`src/rtl/integration_pkg.sv`:
```
// integration_pkg: shared AHB-lite types, slave address map and responder FSM state encoding.
// Provides transfer_t, rw_t, size_t, resp_t, burst_t, MAX_SLAVE, slave_low_address/slave_high_address,
// ahb_resp_state_t with its S_* constants, and lane_mask() for little-endian byte-lane selection.
package integration_pkg;
   typedef enum logic [1:0] {IDLE = 2'd0, BUSY = 2'd1, NONSEQ = 2'd2, SEQ = 2'd3} transfer_t;
   typedef enum logic {READ = 1'b0, WRITE = 1'b1} rw_t;
   typedef enum logic [2:0] {BYTE = 3'd0, HALFWORD = 3'd1, WORD = 3'd2, DWORD = 3'd3,
                             W128 = 3'd4, W256 = 3'd5, W512 = 3'd6, W1024 = 3'd7} size_t;
   typedef enum logic [1:0] {OKAY = 2'd0, ERROR = 2'd1, RETRY = 2'd2, SPLIT = 2'd3} resp_t;
   typedef enum logic [2:0] {SINGLE, INCR, WRAP4, INCR4, WRAP8, INCR8, WRAP16, INCR16} burst_t;
   localparam int MAX_SLAVE = 4;
   localparam logic [31:0] slave_low_address [MAX_SLAVE] = '{32'd0, 32'd32, 32'd64, 32'd96};
   localparam logic [31:0] slave_high_address [MAX_SLAVE] = '{32'd31, 32'd63, 32'd95, 32'd127};
   typedef logic [1:0] ahb_resp_state_t;
   localparam ahb_resp_state_t S_IDLE = 2'd0;
   localparam ahb_resp_state_t S_WAIT = 2'd1;
   localparam ahb_resp_state_t S_ERR1 = 2'd2;
   localparam ahb_resp_state_t S_ERR2 = 2'd3;
   function automatic logic [3:0] lane_mask(input logic [2:0] size, input logic [1:0] a);
      return size == BYTE ? 4'b0001 << a : size == HALFWORD ? 4'b0011 << {a[1], 1'b0} : 4'b1111;
   endfunction
endpackage

```
`src/rtl/ahb_byte_mem.sv`:
```
// ahb_byte_mem: MEM_WORDS x 32 storage with per-byte write enables and asynchronous read.
// Ports: clk, rst (sync, clears all words), we[3:0] byte enables, addr word index, wdata, rdata.
module ahb_byte_mem #(
   parameter int MEM_WORDS = 8,
   parameter int IW = 3
) (
   input  logic          clk,
   input  logic          rst,
   input  logic [3:0]    we,
   input  logic [IW-1:0] addr,
   input  logic [31:0]   wdata,
   output logic [31:0]   rdata
);
   logic [31:0] mem [MEM_WORDS];
   always_ff @(posedge clk)
      if (rst)
         for (int i = 0; i < MEM_WORDS; i++) mem[i] <= '0;
      else
         for (int b = 0; b < 4; b++)
            if (we[b]) mem[addr][8*b +: 8] <= wdata[8*b +: 8];
   assign rdata = mem[addr];
endmodule

```
`src/rtl/ahb_slave_responder.sv`:
```
// ahb_slave_responder: AHB-lite memory slave with configurable wait states and two-cycle ERROR response.
// Ports: HCLK/HRESET (sync, active-high), HSEL/HADDR/HTRANS/HWRITE/HSIZE/HBURST/HREADY address phase,
// HWDATA write data, HREADYOUT/HRESP/HRDATA slave response.
module ahb_slave_responder
   import integration_pkg::*;
#(
   parameter int SLAVE_ID = 0,
   parameter int WAIT_STATES = 0,
   parameter int MEM_WORDS = 8
) (
   input  logic        HCLK,
   input  logic        HRESET,
   input  logic        HSEL,
   input  logic [31:0] HADDR,
   input  logic [1:0]  HTRANS,
   input  logic        HWRITE,
   input  logic [2:0]  HSIZE,
   input  logic [2:0]  HBURST,
   input  logic [31:0] HWDATA,
   input  logic        HREADY,
   output logic        HREADYOUT,
   output logic [1:0]  HRESP,
   output logic [31:0] HRDATA
);
   localparam int IW = MEM_WORDS > 1 ? $clog2(MEM_WORDS) : 1;
   localparam logic [31:0] LO = slave_low_address[SLAVE_ID];
   localparam logic [31:0] HI = slave_high_address[SLAVE_ID];
   ahb_resp_state_t state;
   logic [3:0]  cnt;
   logic        act, a_write, acc, err, done, unused;
   logic [2:0]  a_size;
   logic [31:0] a_addr, off_in, off_reg, rdata;
   logic [3:0]  we;
   // HTRANS[1] set means NONSEQ or SEQ
   assign acc = HSEL && HREADY && HREADYOUT && HTRANS[1];
   assign off_in = HADDR - LO;
   assign err = HADDR < LO || HADDR > HI || HSIZE > WORD ||
                (HSIZE == HALFWORD && HADDR[0]) || (HSIZE == WORD && |HADDR[1:0]) ||
                (off_in >> 2) >= 32'(MEM_WORDS);
   // act marks an accepted OKAY transfer; it completes in the first S_IDLE cycle after acceptance/waits
   assign done = state == S_IDLE && act;
   assign off_reg = a_addr - LO;
   assign we = done && a_write ? lane_mask(a_size, a_addr[1:0]) : 4'b0;
   assign HREADYOUT = state == S_IDLE || state == S_ERR2;
   assign HRESP = state == S_ERR1 || state == S_ERR2 ? ERROR : OKAY;
   assign HRDATA = done && !a_write ? rdata : 32'd0;
   assign unused = ^{HBURST, off_reg};
   always_ff @(posedge HCLK)
      if (HRESET) begin
         state <= S_IDLE;
         cnt <= '0;
         act <= 1'b0;
         a_addr <= '0;
         a_write <= 1'b0;
         a_size <= '0;
      end else if (HREADYOUT) begin
         act <= acc && !err;
         cnt <= acc && !err ? 4'(WAIT_STATES) : 4'd0;
         state <= !acc ? S_IDLE : err ? S_ERR1 : WAIT_STATES > 0 ? S_WAIT : S_IDLE;
         if (acc) begin
            a_addr <= HADDR;
            a_write <= HWRITE;
            a_size <= HSIZE;
         end
      end else if (state == S_WAIT) begin
         cnt <= cnt - 4'd1;
         if (cnt == 4'd1) state <= S_IDLE;
      end else
         state <= S_ERR2;
   ahb_byte_mem #(.MEM_WORDS(MEM_WORDS), .IW(IW)) u_mem (
      .clk(HCLK),
      .rst(HRESET),
      .we(we),
      .addr(off_reg[IW+1:2]),
      .wdata(HWDATA),
      .rdata(rdata)
   );
endmodule

```
`config.mk`:
```
export PLATFORM = ihp-sg13g2
export DESIGN_NAME = ahb_slave_responder
export DESIGN_NICKNAME = d
export VERILOG_FILES = /design/src/rtl/integration_pkg.sv /design/src/rtl/ahb_byte_mem.sv /design/src/rtl/ahb_slave_responder.sv
export SDC_FILE = /design/constraint.sdc
export NUM_CORES = 1
export LEC_CHECK = 0
export BUFFER_PORTS_ARGS = -buffer_cell sg13g2_buf_2
export CORE_ASPECT_RATIO = 1.75
export CORE_MARGIN = 22
export CORE_UTILIZATION = 52
export DETAILED_ROUTE_END_ITERATION = 12
export GPL_TIMING_DRIVEN = 0
export PLACE_DENSITY = 0.72
export SYNTH_ARGS = -nofsm -noshare
export SYNTH_HDL_FRONTEND = slang
export SYNTH_SLANG_ARGS = --single-unit
```
`constraint.sdc`:
```
create_clock -name HCLK -period 2.1 [get_ports HCLK]
set_input_delay 0.21 -clock HCLK [delete_from_list [all_inputs] [get_ports HCLK]]
set_output_delay 0.21 -clock HCLK [all_outputs]
set_load 0.01 [all_outputs]
```
==> run_results.csv, run 1 <==
group,metric,value,unit
clock_network,cts_setup_buffers,0,
synth,post-synth-top-count-cell,"nor2b_1",
global_route,grt_pass1_vias,10754,
clock_network,clk_pin_slew_worst_paths,0.02,ns
synth,synth-main-ff-cell,"dfrbpq_1",
synth,synth_sequential_area_ratio,51.0,%
clock_network,clock_path_buffers,3,
min_path,min-delay-path-class,"input pin to flip-flop",
placement,dp_cells,1645,
power,p_leak,1350,nW
synth,ys.warnings.count,1,
synth,synth-seq-cells,275,
clock_network,tritoncts,"done",
finish,drive_gt1_share,12.3,%
floorplan,initial_core_util,52.7,%
route,via_count,10139,
clock_network,clkLatencyLatePin,0.26,ns
critical_path,arrival,1.75,ns
finish,nFillCells,2377,
finish,diodes,0,
outcome,status,"complete, no violations",
power,p_per_area,402,nW/µm²
critical_path,r2r_start,"state[1]",
global_route,grt_max_degree,9,
sta,final-max-slew-violation-count,0,
route,drc,0,
floorplan,placementRows,78,
placement,place_congestion,0.519,
finish,fin_cells,1695,
floorplan,taps,0,
sta,finalSetupTns,0,ns
finish,syn_to_final_growth,20.4,%
min_path,min_path_cells,3,
placement,pre_cts_slack,0.0111,ns
global_route,grt_first_pass_wirelength,84.5,mm
flow_run,drv_cap,0,
critical_path,timing.rr.end,"u_mem.mem[5][29]",
power,finalPower,12.8,mW
critical_path,worstSetupStartpointType,"flip-flop",
floorplan,coreArea,50100,µm²
route,vias_per_cell,5.98,
clock_network,hold_buffers,0,
power,max-vdd-ir-drop,7840,µV
floorplan,num_io_pins,112,
sta,max_slew_margin,82.7,%
synth,yosysTopAreaCellShare,51.0,%
floorplan,fp.dieH,342,µm
synth,synth_top_area_cell,"dfrbpq_1",
clock_network,cts_root_buffer,"buf_16",
sta,worst_slew_pin_slew,0.433,ns
global_route,grt_antenna_before_repair,0,
clock_network,numClockSinks,275,
sta,drv_fanout,0,
route,first_pass_iters,5,
route,wire_per_inst,33.8,µm
synth,synth_cells,1239,
min_path,hold-path-endpoint,"a_size[1]",
finish,fin_util,63.5,%
clock_network,cts.repair.resized,11,
critical_path,crit_fanout,8,
critical_path,slowest_delay,0.19,ns
critical_path,cp.required,1.89,ns
critical_path,r2r_cells,9,
placement,portBuffers,73,
sta,fmax,511,MHz
synth,yosys-top-cells-count,"nor2b_1 (287), dfrbpq_1 (275), mux2_1 (240), buf_1 (85), mux4_1 (64)",
critical_path,endpoint_kind,"output pin",
floorplan,die_x,214,µm
critical_path,reg2reg_slack,0.51,ns
floorplan,die-area,73300,µm²
finish,nNetsFinal,1768,
clock_network,cts_max_level,3,
sta,rsz0062_at_grt,"no",
sta,skew,0.00662,ns
synth,syn_area,26400,µm²
synth,synth_top_cells_by_area,"dfrbpq_1 (51%), mux2_1 (16%), nor2b_1 (9.9%), mux4_1 (9.2%), buf_1 (2.3%)",
sta,timing.final.hold_violations,0,
sta,timing.final.crit_share,93.1,%
sta,setup_viol,0,
route,routed_wl,57.3,mm
sta,finalCriticalPeriod,1.96,ns
placement,dp_hpwl,43.1,mm
critical_path,worstPathCellList,"buf_8 -> nor2_2 -> nand2_1 -> or2_1 -> buf_1 -> buf_1 -> buf_2 -> nor2_1 -> buf_2",
clock_network,cts_buffers,44,
route,drt_iter0_drc,516,
critical_path,critical_path_class,"flip-flop to output pin",
critical_path,cp_slowest_cell,"dfrbpq_1",
global_route,grtUsageTotal,10.4,%
route,antenna_left,0,
global_route,grt-ovfl-total,0,
sta,setup_ws,0.144,ns
synth,avgSynthCellArea,21.3,µm²
synth,ys_types,32,
min_path,hp-start,"HSIZE[1]",
==> stage by stage <==
| step | instance area, µm² | hold slack, ns |
|---|---|---|
| 2_1_floorplan | 28400 | 0.278 |
| 3_3_place_gp | 29000 | 0.290 |
| 3_5_place_dp | 29500 | 0.295 |
| 4_1_cts | 31800 | 0.0867 |
| 5_1_grt | 31800 | 0.0776 |
| 6_report | 31800 | 0.134 |
==> per-layer routing <==
| metal | wire length [µm] | vias to the layer above | global-route usage (%) | part of all wire, % |
|---|---|---|---|---|
| Metal5 | 0 | - | 0 | 0 |
| Metal4 | 1680 | 0 | 0.0721 | 2.9 |
| Metal3 | 23000 | 202 | 14.9 | 40 |
| Metal2 | 32600 | 4783 | 28.0 | 57 |
| Metal1 | - | 5154 | - | - |
==> worst max-delay path by stage <==
| stage | slack (ns) | from | to |
|---|---|---|---|
| finish | 0.14 | state[1] | HRDATA[23] |
| global route | 0.008 | flip-flop | HRDATA[19] |
| CTS | 0.009 | flip-flop | HRDATA[22] |
| detailed placement | 0.01 | flip-flop | HRDATA[23] |
| global placement | 0.50 | state[1] | HRDATA[23] |
| floorplan | 0.93 | flip-flop | HRDATA[10] |
==> power breakdown <==
part / total (mW) / internal [mW] / switching (mW)
Clock: 5.12 / 3.46 / 1.66
Combinational: 0.527 / 0.209 / 0.317
Sequential: 7.14 / 7.12 / 0.0115
Total: 12.8 / 10.8 / 1.99
==> registers in the layout, indices dropped and copies added, names as in the netlist, named ones only <==
| register | cells |
|---|---|
| a_addr | 5 |
| u_mem.mem | 256 |
| cnt | 4 |
| act | 1 |
| state | 2 |
| a_write | 1 |
| a_size | 3 |
==> critical path: cells and delay by family (launching register included) <==
kind | cells | cell delay, ns
flip-flops | 1 | 0.19
buffers and inverters | 5 | 0.77
AND/OR/NAND/NOR | 4 | 0.51
==> kinds of logic after synthesis <==
group	share of synthesized area, %
muxes	25.7
other	0.0550
buffers and inverters	5.39
DFF	51.0
AOI/OAI and AO/OA	2.45
and+or+nand+nor	15.2
xor gates and xnor gates	0.110
==> cell usage in the layout, fill, tap and decap left out, types with 25 or more instances in the layout <==
| cell type | instances |
|---|---|
| mux2_1 | 240 |
| nor2_1 | 54 |
| mux4_1 | 64 |
| tiehi | 275 |
| buf_2 | 103 |
| a21oi_1 | 44 |
| buf_16 | 50 |
| nor2b_1 | 287 |
| buf_1 | 129 |
| o21ai_1 | 25 |
| dfrbpq_1 | 275 |
==> cell type report <==
cell class | count | area [µm²] | area share, %
Buffer | 135 | 1390 | 4.37
Clock buffer | 50 | 2270 | 7.13
Inverter | 6 | 32.7 | 0.103
Multi-Input combinational cell | 821 | 11500 | 36.1
Sequential cell | 275 | 13500 | 42.4
Tie cell | 276 | 2000 | 6.30
Timing Repair Buffer | 132 | 1130 | 3.57
(Power assumes the default switching activity.)
==> inputs of run 2 (changes only) <==
- REMOVE_ABC_BUFFERS: not set -> 1
==> run_results.csv, run 2 (synthesized netlist as in run 1, its figures left out) <==
group,metric,value,unit
outcome,status,"complete, no violations",
clock_network,cts_setup_buffers,0,
sta,skew,0.00314,ns
sta,finalCriticalPeriod,1.93,ns
floorplan,num_io_pins,112,
critical_path,arrival,2.07,ns
finish,largest-register,"u_mem.mem",
sta,final-max-slew-violation-count,0,
sta,timing.final.hold_violations,0,
placement,dp_hpwl,36.2,mm
flow_run,drv_cap,0,
placement,placed_area,28600,µm²
critical_path,worstSetupStartpointType,"input pin",
clock_network,clk_pin_slew_worst_paths,0.02,ns
floorplan,taps,0,
finish,diodes,0,
critical_path,timing.rr.end,"u_mem.mem[5][22]",
finish,reg_top3,"u_mem.mem x256, a_addr x5, cnt x4",
global_route,grt_first_pass_wirelength,75.4,mm
floorplan,die_x,214,µm
floorplan,fp.dieH,342,µm
power,p_per_area,411,nW/µm²
min_path,min-delay-path-class,"input pin to flip-flop",
clock_network,cts_buffers,44,
sta,finalSetupTns,0,ns
critical_path,crit_fanout,8,
critical_path,cp.required,2.24,ns
finish,final_cell_mix,"nor2b_1 (286), dfrbpq_1 (275), tiehi (275)",
power,max-vdd-ir-drop,5090,µV
sta,rsz0062_at_grt,"no",
critical_path,r2r_cells,5,
floorplan,coreArea,50100,µm²
min_path,hp-start,"HWRITE",
placement,place_congestion,0.554,
global_route,grt_max_degree,9,
finish,nNetsFinal,1698,
floorplan,die-area,73300,µm²
global_route,grt_pass1_vias,10327,
route,routed_wl,49.4,mm
critical_path,r2r_start,"state[1]",
finish,stdcell_area,30900,µm²
finish,largest_register_ffs,256,
min_path,min_path_cells,3,
sta,setup_viol,0,
critical_path,reg2reg_slack,0.21,ns
finish,drive_gt1_share,11.7,%
placement,pre_cts_slack,-0.194,ns
sta,setup_ws,0.171,ns
min_path,hold-path-endpoint,"a_write",
critical_path,endpoint_kind,"flip-flop",
finish,mostFrequentLayoutCell,"nor2b_1",
route,drt_iter0_drc,421,
clock_network,clock_path_buffers,3,
route,antenna_left,0,
sta,drv_fanout,0,
sta,max_slew_margin,72.9,%
sta,timing.final.crit_share,91.9,%
finish,syn_to_final_growth,17.2,%
route,via_count,9560,
route,first_pass_iters,5,
critical_path,critical_path_class,"input pin to flip-flop",
placement,portBuffers,106,
clock_network,tritoncts,"done",
global_route,grtUsageTotal,9.02,%
clock_network,cts_root_buffer,"buf_16",
clock_network,cts_max_level,3,
clock_network,clkLatencyLatePin,0.26,ns
clock_network,hold_buffers,0,
route,drc,0,
sta,worst_slew_pin_slew,0.679,ns
route,vias_per_cell,5.88,
clock_network,numClockSinks,275,
global_route,grt-ovfl-total,0,
power,p_leak,1380,nW
global_route,grt_antenna_before_repair,0,
floorplan,initial_core_util,52.7,%
floorplan,placementRows,78,
sta,fmax,518,MHz
route,wire_per_inst,30.4,µm
power,finalPower,12.7,mW
[run 2: layer usage]
metal	vias up	global-route usage, %	wire length, µm
Metal5	-	0	0
Metal4	0	0	785
Metal3	131	13.0	20200
Metal2	4426	24.2	28400
Metal1	5003	-	-
[run 2: power by group]
group,switching (mW),total (mW),internal [mW]
Sequential,0.0171,7.14,7.12
Combinational,0.268,0.464,0.197
Clock,1.64,5.10,3.46
[run 2: how the worst max path moves through the flow]
stage                          from  slack, ns               end  cells after the start
after floorplan           flip-flop      -0.81         HRDATA[0]                      4
after global placement    flip-flop      -2.04         HRDATA[8]                      5
after detailed placement     HRESET      -0.19  u_mem.mem[7][21]                      9
after CTS                 flip-flop       0.02         HRDATA[2]                      8
after global routing         HRESET       0.03  u_mem.mem[5][20]                      9
final                        HRESET       0.17  u_mem.mem[5][22]                      9
[run 2: repair_timing]
item                                    CTS  global route
pin swaps                                 0             0
endpoints found under the setup margin   21            24
resized for setup                         6            10
[run 2: through the flow]
step	cells	util (%)	hold slack, ns
final	1625	61.7	0.141
after global routing	1625	61.7	0.0951
after CTS	1625	61.7	0.0975
after detailed placement	1575	57.1	0.298
after global placement	1484	55.8	0.290
after floorplan	1378	-	0.263
[run 2: final cells by class]
cell class,count,area [µm²]
clock buffers,50,2270
flip-flops and latches,275,13500
repair buffers,197,1660
tie cells,276,2000
fillers,2460,19200
multi-input cells,821,11500
inverters,6,32.7
[run 2: worst max-delay path, cell delays in order]
cell     delay, ns
buf_2         0.10
buf_1         0.15
buf_1         0.14
buf_1         0.18
nor2b_2       0.14
nand2_2       0.12
nor2_1        0.17
nor2b_1       0.57
mux2_1        0.27
==> inputs of run 3 (changes only) <==
- CORE_ASPECT_RATIO: 1.75 -> 1.2
==> run_results.csv, run 3 (synthesized netlist as in run 1, its figures left out) <==
group,metric,value,unit
outcome,status,"complete, no violations",
critical_path,cp_slowest_cell,"buf_2",
global_route,grt_max_degree,9,
finish,largest_register_ffs,256,
critical_path,crit_fanout,8,
route,via_count,9522,
clock_network,cts_buffers,44,
clock_network,clkLatencyLatePin,0.30,ns
finish,reg_top3,"u_mem.mem x256, a_addr x5, cnt x4",
sta,worst_slew_pin_slew,0.748,ns
route,antenna_left,0,
power,max-vdd-ir-drop,6130,µV
floorplan,coreArea,50500,µm²
route,first_pass_iters,4,
floorplan,placementRows,65,
critical_path,worstSetupStartpointType,"flip-flop",
finish,final_cell_mix,"nor2b_1 (287), dfrbpq_1 (275), tiehi (275)",
placement,dp_hpwl,34.5,mm
sta,max_slew_margin,70.2,%
critical_path,arrival,1.72,ns
clock_network,numClockSinks,275,
finish,diodes,0,
finish,syn_to_final_growth,16.5,%
clock_network,clk_pin_slew_worst_paths,0.03,ns
min_path,min-delay-path-class,"input pin to flip-flop",
critical_path,critical_path_class,"flip-flop to output pin",
sta,fmax,517,MHz
finish,mostFrequentLayoutCell,"nor2b_1",
global_route,grt-ovfl-total,0,
finish,drive_gt1_share,11.6,%
floorplan,initial_core_util,52.3,%
sta,skew,0.00688,ns
sta,timing.final.hold_violations,0,
sta,final-max-slew-violation-count,0,
placement,place_congestion,0.485,
route,wire_per_inst,29.9,µm
finish,nFillCells,2457,
clock_network,tritoncts,"done",
route,vias_per_cell,5.85,
sta,drv_fanout,0,
critical_path,path_delay_family,"buffers and inverters",
placement,placed_area,28600,µm²
route,drc,0,
placement,portBuffers,106,
critical_path,endpoint_kind,"output pin",
global_route,grt_first_pass_wirelength,74.7,mm
clock_network,cts_root_buffer,"buf_8",
clock_network,clock_path_buffers,3,
floorplan,die-area,72600,µm²
sta,timing.final.crit_share,92.1,%
sta,finalCriticalPeriod,1.93,ns
finish,largest-register,"u_mem.mem",
critical_path,cp_common_cell,"buf_2",
floorplan,die_x,250,µm
route,drt_iter0_drc,475,
finish,fin_cells,1628,
finish,nNetsFinal,1701,
clock_network,hold_buffers,0,
global_route,grt_pass1_vias,10369,
critical_path,worstPathCellList,"buf_2 -> buf_2 -> mux4_1 -> nor2b_1 -> a21oi_1 -> nor2_1 -> buf_2",
power,p_leak,1410,nW
finish,stdcell_area,30800,µm²
sta,rsz0062_at_grt,"no",
flow_run,drv_cap,0,
power,p_per_area,400,nW/µm²
floorplan,fp.dieH,291,µm
sta,setup_viol,0,
placement,dp_cells,1579,
floorplan,num_io_pins,112,
global_route,grtUsageTotal,8.90,%
critical_path,cp.required,1.89,ns
global_route,grt_antenna_before_repair,0,
floorplan,taps,0,
critical_path,slowest_delay,0.29,ns
critical_path,critPathBufInv,3,
route,routed_wl,48.7,mm
clock_network,cts_max_level,3,
run 3: tightest hold or removal path: cells and delay by family:
| kind | cells | cell delay [ns] |
|---|---|---|
| buffers and inverters | 1 | 0.06 |
| AOI/OAI and AO/OA | 1 | 0.07 |
| and+or+nand+nor | 1 | 0.03 |
run 3: per-layer routing:
layer,track usage [%],wire (µm),vias to the layer above
Metal1,-,-,4997
Metal2,22.5,26800,4429
Metal3,13.9,21200,96
Metal4,0.0780,713,0
Metal5,0,0,-
run 3: area by class of cell:
| class | instances | area, µm² | area share [%] |
|---|---|---|---|
| clock buffer | 50 | 2070 | 6.74 |
| inverter | 6 | 32.7 | 0.106 |
| multi-input combinational | 821 | 11500 | 37.4 |
| timing repair buffer | 200 | 1690 | 5.49 |
| sequential | 275 | 13500 | 43.8 |
| tie | 276 | 2000 | 6.51 |
run 3: path summary, 6_finish.rpt:
check	start	slack (ns)	cells past startpoint	endpoint
setup / recovery	flip-flop	0.17	7	HRDATA[13]
hold / removal	HSIZE[1]	0.10	3	a_size[1]
hold reg to reg	u_mem.mem[5][31]	0.30	2	u_mem.mem[5][31]
setup reg to reg	state[1]	0.29	5	u_mem.mem[7][21]
run 3: stage by stage:
stage               setup TNS (ns)  utilization [%]  setup WS (ns)  power (mW)  hold slack, ns
finish                           0             60.9          0.166        12.3           0.102
global route                     0             60.9         0.0192        12.6          0.0641
CTS                              0             60.9         0.0130        12.3          0.0718
detailed placement           -3.86             56.8         -0.176        7.65           0.294
global placement           -388.38             55.4          -1.94        7.69           0.288
floorplan                   -25.86                -         -0.808        7.47           0.263
run 3: where the power goes:
| part | internal [mW] | switching (mW) | total [mW] |
|---|---|---|---|
| combinational | 0.197 | 0.268 | 0.466 |
| clock | 3.14 | 1.57 | 4.71 |
| sequential | 7.12 | 0.0171 | 7.14 |
run 3: what timing repair did:
action                     in CTS  in global routing
resized for setup              12                  4
setup buffers                   0                  0
setup endpoints to repair      20                 16
